==> config.mk <==
export PLATFORM = ihp-sg13g2
export DESIGN_NAME = clock_time_keeper
export DESIGN_NICKNAME = d
export VERILOG_FILES = /design/src/rtl/clock_time_keeper.sv
export SDC_FILE = /design/constraint.sdc
export NUM_CORES = 1
export LEC_CHECK = 0
export BUFFER_PORTS_ARGS = -buffer_cell sg13g2_buf_2
export CAP_MARGIN = 20
export CORE_UTILIZATION = 45
export DETAILED_ROUTE_END_ITERATION = 6
export PLACE_DENSITY = 0.75
export SLEW_MARGIN = 10
export SYNTH_ARGS = -nofsm -noshare
export SYNTH_HDL_FRONTEND = slang
export SYNTH_SLANG_ARGS = --single-unit
==> constraint.sdc <==
create_clock -name CLOCK_1ms -period 3.1 [get_ports CLOCK_1ms]
set_input_delay 0 -clock CLOCK_1ms [delete_from_list [all_inputs] [get_ports CLOCK_1ms]]
set_output_delay 0 -clock CLOCK_1ms [all_outputs]
set_load 0.01 [all_outputs]
==> src/rtl/clock_time_keeper.sv <==
// Time-of-day register (mm:ss as 0..TIME_MAX seconds) with 1 s timebase,
// set-mode mirroring and alarm ringing control.
module clock_time_keeper #(
  parameter int unsigned TICKS_PER_SEC = 1000,
  parameter int unsigned TIME_MAX      = 3599,
  parameter int unsigned RING_SEC      = 30
) (
  input  logic        CLOCK_1ms,
  input  logic        RESET,
  input  logic        SET_ACTIVE,
  input  logic [11:0] TIME_SET,
  input  logic        time_flows,
  input  logic [11:0] ALARM_TIME,
  input  logic        ALARM_EN,
  input  logic        ALARM_ACK,
  output logic [11:0] TIME_CURR,
  output logic        CLOCK_1s,
  output logic        TICK_1s,
  output logic        ALARM_RING
);

  localparam int unsigned MsW   = $clog2(TICKS_PER_SEC);
  localparam int unsigned RingW = $clog2(RING_SEC) + 1;

  localparam logic [MsW-1:0]   MsLast   = MsW'(TICKS_PER_SEC - 1);
  localparam logic [MsW-1:0]   MsHalf   = MsW'(TICKS_PER_SEC / 2);
  localparam logic [11:0]      TimeMax  = 12'(TIME_MAX);
  localparam logic [RingW-1:0] RingLast = RingW'(RING_SEC - 1);

  typedef enum logic [0:0] {StIdle, StRinging} state_e;

  logic [MsW-1:0]   r_ms_cnt, w_ms_cnt_d;
  logic [11:0]      r_time, w_time_d, w_time_inc;
  logic             r_clk_1s, r_tick, r_set_d, r_ack_d;
  state_e           r_state, w_state_d;
  logic [RingW-1:0] r_ring_cnt, w_ring_cnt_d;
  logic             w_tick, w_set_fall, w_ack_rise, w_inc, w_exit;

  assign w_tick     = (r_ms_cnt == MsLast);
  assign w_set_fall = r_set_d && !SET_ACTIVE;
  assign w_ack_rise = ALARM_ACK && !r_ack_d;
  assign w_inc      = !SET_ACTIVE && w_tick && time_flows;
  assign w_time_inc = (r_time == TimeMax) ? 12'd0 : r_time + 12'd1;
  assign w_exit     = w_ack_rise || !ALARM_EN || SET_ACTIVE || (w_tick && (r_ring_cnt == RingLast));

  // Leaving set mode restarts the second so the first run second is full length.
  assign w_ms_cnt_d = (w_set_fall || w_tick) ? '0 : r_ms_cnt + MsW'(1);

  // The first set-mode cycle is skipped: the setting block is still loading from TIME_CURR.
  always_comb begin
    w_time_d = r_time;
    if (SET_ACTIVE) begin
      if (r_set_d) begin
        w_time_d = (TIME_SET > TimeMax) ? 12'd0 : TIME_SET;
      end
    end else if (w_tick && time_flows) begin
      w_time_d = w_time_inc;
    end
  end

  // Only a run-mode increment can start ringing; exit conditions take priority.
  always_comb begin
    w_state_d    = r_state;
    w_ring_cnt_d = r_ring_cnt;
    unique case (r_state)
      StIdle: begin
        if (w_inc && ALARM_EN && (w_time_inc == ALARM_TIME)) begin
          w_state_d    = StRinging;
          w_ring_cnt_d = '0;
        end
      end
      StRinging: begin
        if (w_exit) begin
          w_state_d = StIdle;
        end else if (w_tick) begin
          w_ring_cnt_d = r_ring_cnt + RingW'(1);
        end
      end
      default: w_state_d = StIdle;
    endcase
  end

  always_ff @(posedge CLOCK_1ms or posedge RESET) begin
    if (RESET) begin
      r_ms_cnt   <= '0;
      r_time     <= '0;
      r_clk_1s   <= 1'b0;
      r_tick     <= 1'b0;
      r_set_d    <= 1'b0;
      r_ack_d    <= 1'b0;
      r_state    <= StIdle;
      r_ring_cnt <= '0;
    end else begin
      r_ms_cnt   <= w_ms_cnt_d;
      r_time     <= w_time_d;
      r_clk_1s   <= (r_ms_cnt < MsHalf);
      r_tick     <= w_tick;
      r_set_d    <= SET_ACTIVE;
      r_ack_d    <= ALARM_ACK;
      r_state    <= w_state_d;
      r_ring_cnt <= w_ring_cnt_d;
    end
  end

  assign TIME_CURR  = r_time;
  assign CLOCK_1s   = r_clk_1s;
  assign TICK_1s    = r_tick;
  assign ALARM_RING = (r_state == StRinging);

endmodule

* Yosys cells after proc, flatten, opt, wreduce, memory -nomap -nowiden
Cells that the tools add are included.
Storage, ports and cells: bits in registers 33, bits of input ports 30, output and inout port bits 15, word-level logic and storage cells 53
Operators by class: $add $sub $neg 3, order comparisons 2, eq/ne operators 8, muxes and demuxes 13, bitwise logic cells 1, reduce and logical (&&, ||, !) cells 18
Operators with widths (number):
- 12-bit two-way mux | 5
- 6-bit two-way mux | 3
- 12-bit by 1-bit adder with 12-bit output, second input constant | 1
- 12-bit equality test | 1
- 12-bit equality test, second input constant | 1
- 12-bit > comparator, second input constant | 1
- 6-bit one-hot mux with 2 select lines | 1
- 10-bit by 1-bit adder with 10-bit output, second input constant | 1
- 10-bit equality test, second input constant | 1
- 10-bit by 9-bit less-than comparator with 1-bit output, second input constant | 1
- 10-bit two-way mux | 1
- 1-bit logical AND | 8
- 6-bit by 1-bit adder with 6-bit output, second input constant | 1
- 6-bit by 5-bit equality test with 1-bit output, second input constant | 1
- 1-bit logical OR | 4
- 2-bit by 1-bit inequality test with 1-bit output, second input constant | 2
- 2-bit inequality test, second input constant | 2
- 1-bit zero test | 3
- 3-bit AND reduction | 1
- 1-bit two-way mux | 2
- 1-bit one-hot mux with 2 select lines | 1
- 2-bit AND reduction | 1
- 2-bit nonzero test | 1
- 1-bit inverter | 1

* Logic depth before layout (Yosys ltp)
Gate-level depths: netlist of the first run.
depth in word-level cells 7, gate-level depth with buffers 9

* Least setup slack after synthesis of the first run
OpenSTA, ideal clock, no wires.
path type flip-flop to flip-flop, start register r_time[1], in the netlist TIME_CURR[1], end register r_state, in the netlist ALARM_RING, setup time 118 ps, arrival time 1416 ps, setup slack 1566 ps, cell stages (with the launch flop) 10, cells stage by stage dfrbpq_1 -> buf_8 -> nand4_1 -> buf_4 -> o21ai_1 -> nand4_1 -> a221oi_1 -> and4_1 -> buf_8 -> a21o_1
On the way: word-level cells in the longest chain between the ends 6
RTL lines:
- from (decl) | RTL line 33 | logic [11:0] r_time, w_time_d, w_time_inc;
- from (signal assigned) | RTL line 95 | r_time <= w_time_d;
- 12-bit by 1-bit adder with 12-bit output / 12-bit equality test (equally long branches) | RTL line 43 | assign w_time_inc = (r_time == TimeMax) ? 12'd0 : r_time + 12'd1;
- 12-bit two-way mux (*) | RTL line 43
- 12-bit equality test (*) | RTL line 67 | if (w_inc && ALARM_EN && (w_time_inc == ALARM_TIME)) begin
- 1-bit logical AND (*) | RTL line 67
- 1-bit two-way mux (*) | RTL line 67
- 1-bit one-hot mux with 2 select lines (*) | RTL line 65 | unique case (r_state)
- via w_state_d | RTL line 35 | state_e r_state, w_state_d;
- to (signal assigned) | RTL line 91 | r_state <= StIdle;
- to (signal assigned) | RTL line 100 | r_state <= w_state_d;
- to (decl) | RTL line 35
Mark *: on every way through the listed nets, which the timed path passes. The rest lies on a longest branch. A chain may end at the register's enable or synchronous reset.

* Final worst setup path of the first run
start register r_time[2], in the netlist TIME_CURR[2], end register r_ring_cnt[3]
On the way: word-level cells in the longest chain between the ends 6
RTL lines:
- 12-bit by 1-bit adder with 12-bit output / 12-bit equality test (equally long branches) | RTL line 43
- 12-bit two-way mux (*) | RTL line 43
- 12-bit equality test (*) | RTL line 67
- 1-bit logical AND (*) | RTL line 67
- 2-bit inequality test (no line) (*)
- 3-bit AND reduction (no line) (*)
- to (signal assigned) | RTL line 101 | r_ring_cnt <= w_ring_cnt_d;
- to (decl) | RTL line 36 | logic [RingW-1:0] r_ring_cnt, w_ring_cnt_d;
Mark *: on every way between the ends. The rest lies on a longest branch, timed or not.

==> impl_metrics.yaml, run 1 <==
timing:
  skew_ns: 0.00822
  maxSlewHeadroom: 0.837
  drv_fanout: 0
  hold_viol: 0
  fin_tns_setup_ns: 0
  fmax_mhz: 529
  rsz0062_at_grt: "no"
  finalCriticalPeriod_ns: 1.89
  worst_pin_slew_ns: 0.410
  drv_slew: 0
  post-route-period-util: 0.609
  whs_ns: 0.0126
  setup_viol: 0
worst_hold_path:
  hp-class: "in2reg"
  hold_start: "TIME_SET[9]"
  hold_path_depth: 3
logic_synthesis:
  synth_area_sq_mm: 0.00408
  synth_top_area_cell: "dfrbpq_1"
  synth_top_area_frac: 0.396
  synth-compound-area-share: 0.159
  synth_common_cells: "dfrbpq_1 (33), nor2_1 (28), o21ai_1 (23), a21oi_1 (21), nand2_1 (20)"
  synth_cell_type_count: 31
  synth_comb_area_leader: "simple AND/OR/NAND/NOR gates"
  muxShareOfSynthArea: 0.0133
  synth_cells: 281
  ys_ff_latch: 33
  yosysMostFrequentCell: "dfrbpq_1"
  syn_nets: 311
  synth_ff_type: "dfrbpq_1"
  syn_avg_cell_area_sq_um: 14.5
  synth_top_cells_by_area: "dfrbpq_1 (40%), o21ai_1 (5.1%), nor2_1 (5.0%), a21oi_1 (4.7%), nand2_1 (3.6%)"
  synth-xor-area-share: 0.0640
  seq_area_frac_synth: 0.396
  ys_warn_count: 1
  synthSimpleGateAreaFrac: 0.312
global_routing:
  track_usage: 0.0709
  grtUsagemetal3: 0.108
  grt-busiest-layer: "Metal2"
  grt.overflow.total: 0
  grt_start_max_net_pins: 9
  antenna_found_initial: 0
  grt_pass1_wl_um: 13900
  metal4_usage: 0.000274
  grtUsagemetal2: 0.185
  grt_pass1_vias: 2291
finish:
  syn_to_final_growth_pct: 15.3
  fill_cells: 508
  drive_gt1_frac: 0.156
  multi_input_area_sq_mm: 0.00224
  diodes: 0
  seq_area_sq_mm: 0.00162
  fin_area_sq_mm: 0.00471
  nNetsFinal: 377
place:
  gp_congestion: 0.525
  dpl-instance-area_sq_mm: 0.00447
  place_hpwl_um: 6470
  portBuffers: 44
power:
  peakVddDrop_mv: 1.18
  total_power_w: 0.00108
  power_density_mw_per_mm2: 229
  leakagePower_nw: 259
worst_setup_path:
  crit_buf_inv: 1
  cp.depth: 7
  worst-path-max-fanout: 8
  reg2regPathDepth: 7
  cp_top_family: "simple AND/OR/NAND/NOR gates"
  cp_data_required_time_ns: 3.17
  critPathKind: "reg2reg"
  crit_chain: "nand4_1, buf_1, nor4_2, xor2_1, a22oi_1, and3_1, a221oi_1"
  startpoint: "TIME_CURR[2]"
  crit_slowest_cell: "nand4_1"
  reg2reg_from: "TIME_CURR[2]"
  r2r_slack_ns: 1.21
  worstSetupEndpoint: "r_ring_cnt[3]"
  arrival_ns: 1.96
  worstSetupEndpointType: "register"
  r2r_end: "r_ring_cnt[3]"
  start_kind: "register"
  max_stage_delay_ns: 0.33
run:
  cap_violations: 0
drt:
  ant_nets: 0
  wl_metal4_um: 204
  wl_um: 8400
  firstDrtPassIters: 4
  metal3_length_um: 3630
  num_vias: 2264
  routed_via_density: 6.43
  wl_metal2_um: 4570
  drc: 0
  wl_per_cell_um: 23.9
  drtIter0Drc: 112
cts:
  numCtsBuffers: 9
  cts_resized: 0
  cts_buffer_depth: 2
  cts_num_sinks: 33
  cts-htree-levels: 3
  clk_pin_slew_worst_paths_ns: 0.04
  cts_setup_buffers: 0
  cts_tree: "built"
  cts_root_buffer: "buf_4"
  clkLatencyLatePin_ns: 0.23
die:
  rows: 24
  die_w_um: 130
  io_pins: 45
  die_area_sq_mm: 0.0170
  n_tap_cell: 0
  initial_utilization: 0.476
  fp.dieH_um: 130
  core_sq_mm: 0.00858
status:
  outcome: "completed"
routing by layer:
layer / vias up / share of wire
Metal1: 1175 / -
Metal2: 1045 / 0.54
Metal3: 44 / 0.43
Metal4: 0 / 0.024
Metal5: - / 0
stage by stage:
step                instances  utilization  setup slack, ns
floorplan                 281            -             1.57
global placement          332        0.521             1.34
detailed placement        332        0.521             1.23
CTS                       352        0.549             1.23
global route              352        0.549             1.00
finish                    352        0.549             1.21
worst register-to-register path, delay by kind of cell, from the launching register on:
| family | cells | stage delay, ns |
|---|---|---|
| xor gates and xnor gates | 1 | 0.17 |
| buffers and inverters | 1 | 0.21 |
| DFF | 1 | 0.25 |
| and+or+nand+nor | 3 | 0.77 |
| AOI/OAI and AO/OA | 2 | 0.35 |
area by class of cell:
class                           count  area share
Multi-Input combinational cell    222       0.476
Timing Repair Buffer               67       0.128
Inverter                           14      0.0162
Sequential cell                    33       0.343
Clock inverter                      7     0.00810
Clock buffer                        9      0.0278
placed cells by master (no fill, tap or decap), types with 7 or more instances in the layout:
master and count:
nor4_1 9, xnor2_1 9, nand2_1 20, nand4_1 7, nor2_1 28, a21oi_1 21, xor2_1 9, and2_1 9
nand3_1 14, inv_1 21, nand2b_1 8, a22oi_1 9, nor2b_1 8, o21ai_1 23, buf_2 44, buf_4 9
buf_1 19, a221oi_1 8, nor3_1 14, dfrbpq_1 33
report_power, final:
group	switching (W)	internal, W
Combinational	0.000109	0.0000820
Clock	0.000110	0.000113
Sequential	0.0000369	0.000626
Total	0.000256	0.000821
cell families (layout without fill, tap and decap cells):
family | Yosys count | count (layout)
buffers and inverters | 26 | 97
multiplexers | 3 | 3
AO/OA/AOI/OAI | 64 | 64
flip-flops | 33 | 33
XOR/XNOR | 18 | 18
AND/OR/NAND/NOR | 137 | 137
how the worst min path moves through the flow:
stage / endpoint
after floorplan: r_ack_d
after detailed placement: r_ack_d
after global placement: r_ack_d
final: TIME_CURR[9]
after CTS: TIME_CURR[9]
after global routing: TIME_CURR[9]
state kept, by name (all words and copies together), names as in the netlist:
signal      cells
ALARM_RING      1
r_ring_cnt      6
r_set_d         1
CLOCK_1s        1
r_ack_d         1
TICK_1s         1
r_ms_cnt       10
TIME_CURR      12
timing repair:
| item | in CTS | in global routing |
|---|---|---|
| hold buffers | 4 | 0 |
| setup endpoints to repair | 0 | 0 |
| hold endpoints to repair | 4 | 0 |
No activity file was read; power rests on OpenSTA's default activity.
==> run 2, diff against run 1 <==
==> constraint.sdc (replaced) <==
create_clock -name CLOCK_1ms -period 1.8 [get_ports CLOCK_1ms]
set_input_delay 0 -clock CLOCK_1ms [delete_from_list [all_inputs] [get_ports CLOCK_1ms]]
set_output_delay 0 -clock CLOCK_1ms [all_outputs]
set_load 0.01 [all_outputs]
==> impl_metrics.yaml, run 2 (synthesis results as in run 1) <==
timing:
  finalCriticalPeriod_ns: 1.65
  hold_viol: 0
  drv_slew: 0
  worst_pin_slew_ns: 0.358
  post-route-period-util: 0.919
  setup_viol: 0
  rsz0062_at_grt: "no"
  fmax_mhz: 605
  whs_ns: 0.0143
  maxSlewHeadroom: 0.857
  skew_ns: 0.00915
  drv_fanout: 0
  fin_tns_setup_ns: 0
cts:
  numCtsBuffers: 9
  cts_root_buffer: "buf_4"
  clk_pin_slew_worst_paths_ns: 0.04
  clkLatencyLatePin_ns: 0.23
  cts-htree-levels: 3
  cts_buffer_depth: 2
  cts_resized: 0
  cts_tree: "built"
  cts_num_sinks: 33
worst_setup_path:
  worstSetupEndpointType: "register"
  start_kind: "register"
  crit_buf_inv: 1
  startpoint: "TIME_CURR[2]"
  worst-path-max-fanout: 7
  cp_data_required_time_ns: 1.91
  crit_slowest_cell: "nand4_1"
  cp_top_family: "simple AND/OR/NAND/NOR gates"
  arrival_ns: 1.76
  critPathKind: "reg2reg"
  max_stage_delay_ns: 0.27
  crit_chain: "nand4_1, buf_2, or2_1, mux2_1, a221oi_1, and4_1, a21o_1"
  reg2reg_from: "TIME_CURR[2]"
global_routing:
  grt_pass1_vias: 2270
  grt_start_max_net_pins: 9
  track_usage: 0.0722
  antenna_found_initial: 0
  grt.overflow.total: 0
  grt_pass1_wl_um: 14000
run:
  cap_violations: 0
die:
  core_sq_mm: 0.00858
  die_w_um: 130
  rows: 24
  initial_utilization: 0.476
  io_pins: 45
  die_area_sq_mm: 0.0170
  fp.dieH_um: 130
  n_tap_cell: 0
drt:
  num_vias: 2234
  wl_um: 8580
  drtIter0Drc: 144
  wl_per_cell_um: 23.8
  ant_nets: 0
  firstDrtPassIters: 4
  drc: 0
  routed_via_density: 6.21
finish:
  fin_cells: 360
  multi_input_area_sq_mm: 0.00224
  syn_to_final_growth_pct: 17.9
  diodes: 0
  final_cell_mix: "buf_2 (46), dfrbpq_1 (33), nor2_1 (28), o21ai_1 (23)"
  drive_gt1_frac: 0.161
  largest_reg_flops: 12
  seq_area_sq_mm: 0.00162
  nNetsFinal: 385
  layout_commonest_cell: "buf_2"
  fill_cells: 492
power:
  power_density_mw_per_mm2: 390
  total_power_w: 0.00188
  leakagePower_nw: 256
  peakVddDrop_mv: 3.52
place:
  gp_congestion: 0.505
  placedCellCount: 336
  place_hpwl_um: 6640
  portBuffers: 44
worst_hold_path:
  hp-class: "in2reg"
  hold_start: "TIME_SET[11]"
status:
  outcome: "completed"
run 2: changes by cell type in the layout (fill, tap and decap cells not counted):
cell           delta
dlygate4sd3_1     +3
buf_1             +2
buf_2             +2
buf_8             +1
run 2: path summary, 6_finish.rpt:
check | end | slack, ns | depth (start not counted)
max | ALARM_RING | 0.15 | 7
min | TIME_CURR[11] | 0.01 | 3
max reg2reg | ALARM_RING | 0.15 | 7
min reg2reg | r_ms_cnt[2] | 0.29 | 1
max in group asynchronous | TIME_CURR[8] | 1.35 | 3
min in group asynchronous | TIME_CURR[9] | 0.13 | 2
run 2: layout make-up:
cell class	count	share of cell area
flip-flops and latches	33	0.336
multi-input cells	222	0.466
inverters	14	0.0158
clock inverters	7	0.00792
repair buffers	75	0.147
clock buffers	9	0.0271
run 2: tightest hold or removal path, stage by stage:
cell and delay [ns]:
buf_2 0.07, a22oi_1 0.08, o21ai_1 0.06
run 2: per-layer routing:
| metal | track usage | up-vias | wire length [um] | part of all wire |
|---|---|---|---|---|
| Metal2 | 0.188 | 987 | 4700 | 0.55 |
| Metal1 | - | 1192 | - | - |
| Metal4 | 0.000548 | 0 | 202 | 0.024 |
| Metal5 | 0 | - | 0 | 0 |
| Metal3 | 0.110 | 55 | 3680 | 0.43 |
run 2: power breakdown:
part / internal [W] / switching (W)
clock network: 0.000195 / 0.000191
logic: 0.000155 / 0.000191
registers: 0.00108 / 0.0000659
total: 0.00143 / 0.000448
run 2: stage by stage:
stage / instance area [sq um] / util / worst slack (ns)
6_report: 4810 / 0.561 / 0.146
5_1_grt: 4810 / 0.561 / 0.0100
4_1_cts: 4790 / 0.558 / 0.0832
3_5_place_dp: 4510 / 0.525 / 0.0921
3_3_place_gp: 4510 / 0.525 / 0.195
2_1_floorplan: 4080 / - / 0.266
run 2: timing repair:
item,4_1_cts,5_1_grt
hold endpoints to repair,7,0
setup buffers,0,1
endpoints found under the setup margin,0,6
hold buffers,7,0
==> run 3, diff against run 2 <==
--- a/config.mk
+++ b/config.mk
@@ -5,9 +5,10 @@
 export SDC_FILE = /design/constraint.sdc
 export NUM_CORES = 1
 export LEC_CHECK = 0
-export BUFFER_PORTS_ARGS = -buffer_cell sg13g2_buf_2
+export BUFFER_PORTS_ARGS = -buffer_cell sg13g2_buf_1
 export CAP_MARGIN = 20
 export CORE_UTILIZATION = 45
+export CTS_CLUSTER_SIZE = 8
 export DETAILED_ROUTE_END_ITERATION = 6
 export PLACE_DENSITY = 0.75
 export SLEW_MARGIN = 10
==> impl_metrics.yaml, run 3 (synthesis results as in run 1) <==
status:
  outcome: "completed"
global_routing:
  metal4_usage: 0.00219
  grtUsagemetal2: 0.184
  antenna_found_initial: 0
  track_usage: 0.0699
  grt_pass1_vias: 2195
  grt_pass1_wl_um: 13600
  grt_start_max_net_pins: 9
  grt-busiest-layer: "Metal2"
  grt.overflow.total: 0
  grtUsagemetal3: 0.104
drt:
  firstDrtPassIters: 4
  drc: 0
  wl_um: 8260
  num_vias: 2248
  wl_per_cell_um: 22.8
  drtIter0Drc: 148
  ant_nets: 0
  routed_via_density: 6.19
timing:
  drv_slew: 0
  finalCriticalPeriod_ns: 1.67
  worst_pin_slew_ns: 0.354
  rsz0062_at_grt: "no"
  skew_ns: 0.00506
  fin_tns_setup_ns: 0
  post-route-period-util: 0.930
  maxSlewHeadroom: 0.859
  hold_viol: 0
  drv_fanout: 0
  fmax_mhz: 597
  setup_viol: 0
cts:
  cts_num_sinks: 33
  cts_root_buffer: "buf_4"
  clkLatencyLatePin_ns: 0.23
  cts_buffer_depth: 2
  cts-htree-levels: 3
  cts_tree: "built"
  clk_pin_slew_worst_paths_ns: 0.04
  numCtsBuffers: 9
die:
  rows: 24
  core_sq_mm: 0.00858
  initial_utilization: 0.476
  die_w_um: 130
  n_tap_cell: 0
  io_pins: 45
  die_area_sq_mm: 0.0170
  fp.dieH_um: 130
worst_setup_path:
  start_kind: "register"
  cp_data_required_time_ns: 1.91
  worstSetupEndpointType: "register"
  r2r_slack_ns: 0.13
  r2r_end: "ALARM_RING"
  reg2reg_from: "TIME_CURR[2]"
  reg2regPathDepth: 8
  critPathKind: "reg2reg"
  worst-path-max-fanout: 7
  startpoint: "TIME_CURR[2]"
  arrival_ns: 1.78
finish:
  layout_commonest_cell: "buf_1"
  seq_area_sq_mm: 0.00162
  fill_cells: 520
  multi_input_area_sq_mm: 0.00224
  largest_reg_flops: 12
  nNetsFinal: 388
  utilization: 0.555
  diodes: 0
  syn_to_final_growth_pct: 16.6
  final_cell_mix: "buf_1 (68), dfrbpq_1 (33), nor2_1 (28), o21ai_1 (23)"
  drive_gt1_frac: 0.0386
worst_hold_path:
  holdPathEnd: "TIME_CURR[3]"
  hold_start: "TIME_SET[3]"
  hp-class: "in2reg"
  hold_path_depth: 4
power:
  leakagePower_nw: 251
  power_density_mw_per_mm2: 389
  peakVddDrop_mv: 1.85
run:
  cap_violations: 0
place:
  portBuffers: 44
  place_hpwl_um: 6350
  gp_congestion: 0.513
## run 3: power breakdown
part	total (W)	internal, W	switching (W)
clock	0.000380	0.000194	0.000185
combinational	0.000331	0.000142	0.000189
sequential	0.00114	0.00108	0.0000637
## run 3: critical path, cell delays in order (launching register included)
cell and delay [ns]:
dfrbpq_1 0.26, nand4_1 0.14, buf_2 0.11, buf_1 0.11, o21ai_1 0.11, nand4_1 0.12, a221oi_1 0.26, and4_1 0.31
a21o_1 0.14
## run 3: how the worst max path moves through the flow
stage	endpoint	slack, ns
finish	ALARM_RING	0.13
global route	r_ring_cnt[3]	0.002
CTS	r_ring_cnt[3]	0.07
detailed placement	r_ring_cnt[3]	0.1
global placement	r_ring_cnt[3]	0.17
floorplan	ALARM_RING	0.27
## run 3: layout make-up
type,count,area share
Sequential cell,33,0.340
Multi-Input combinational cell,222,0.471
Clock inverter,7,0.00801
Clock buffer,9,0.0274
Inverter,14,0.0160
Timing Repair Buffer,78,0.138
## run 3: metal layers
metal,wire [um],vias up
Metal1,-,1200
Metal4,378,0
Metal3,3540,63
Metal2,4340,985
Metal5,0,-
## run 3: what timing repair did
action	4_1_cts	5_1_grt
setup buffers	0	5
gates resized for setup	0	0
hold buffers	7	0
setup endpoints to repair	0	8
endpoints found under the hold margin	7	0
## run 3: per-stage QoR
step | std cells | area (sq um) | worst slack, ns | hold slack, ns | power, W
detailed placement | 335 | 4410 | 0.0974 | 0.0971 | 0.00146
finish | 363 | 4760 | 0.125 | 0.0167 | 0.00185
global placement | 335 | 4410 | 0.167 | 0.0988 | 0.00145
CTS | 358 | 4700 | 0.0724 | 0.00432 | 0.00186
global route | 363 | 4760 | 0.00215 | 0.00109 | 0.00195
floorplan | 281 | 4080 | 0.266 | 0.0322 | 0.00136
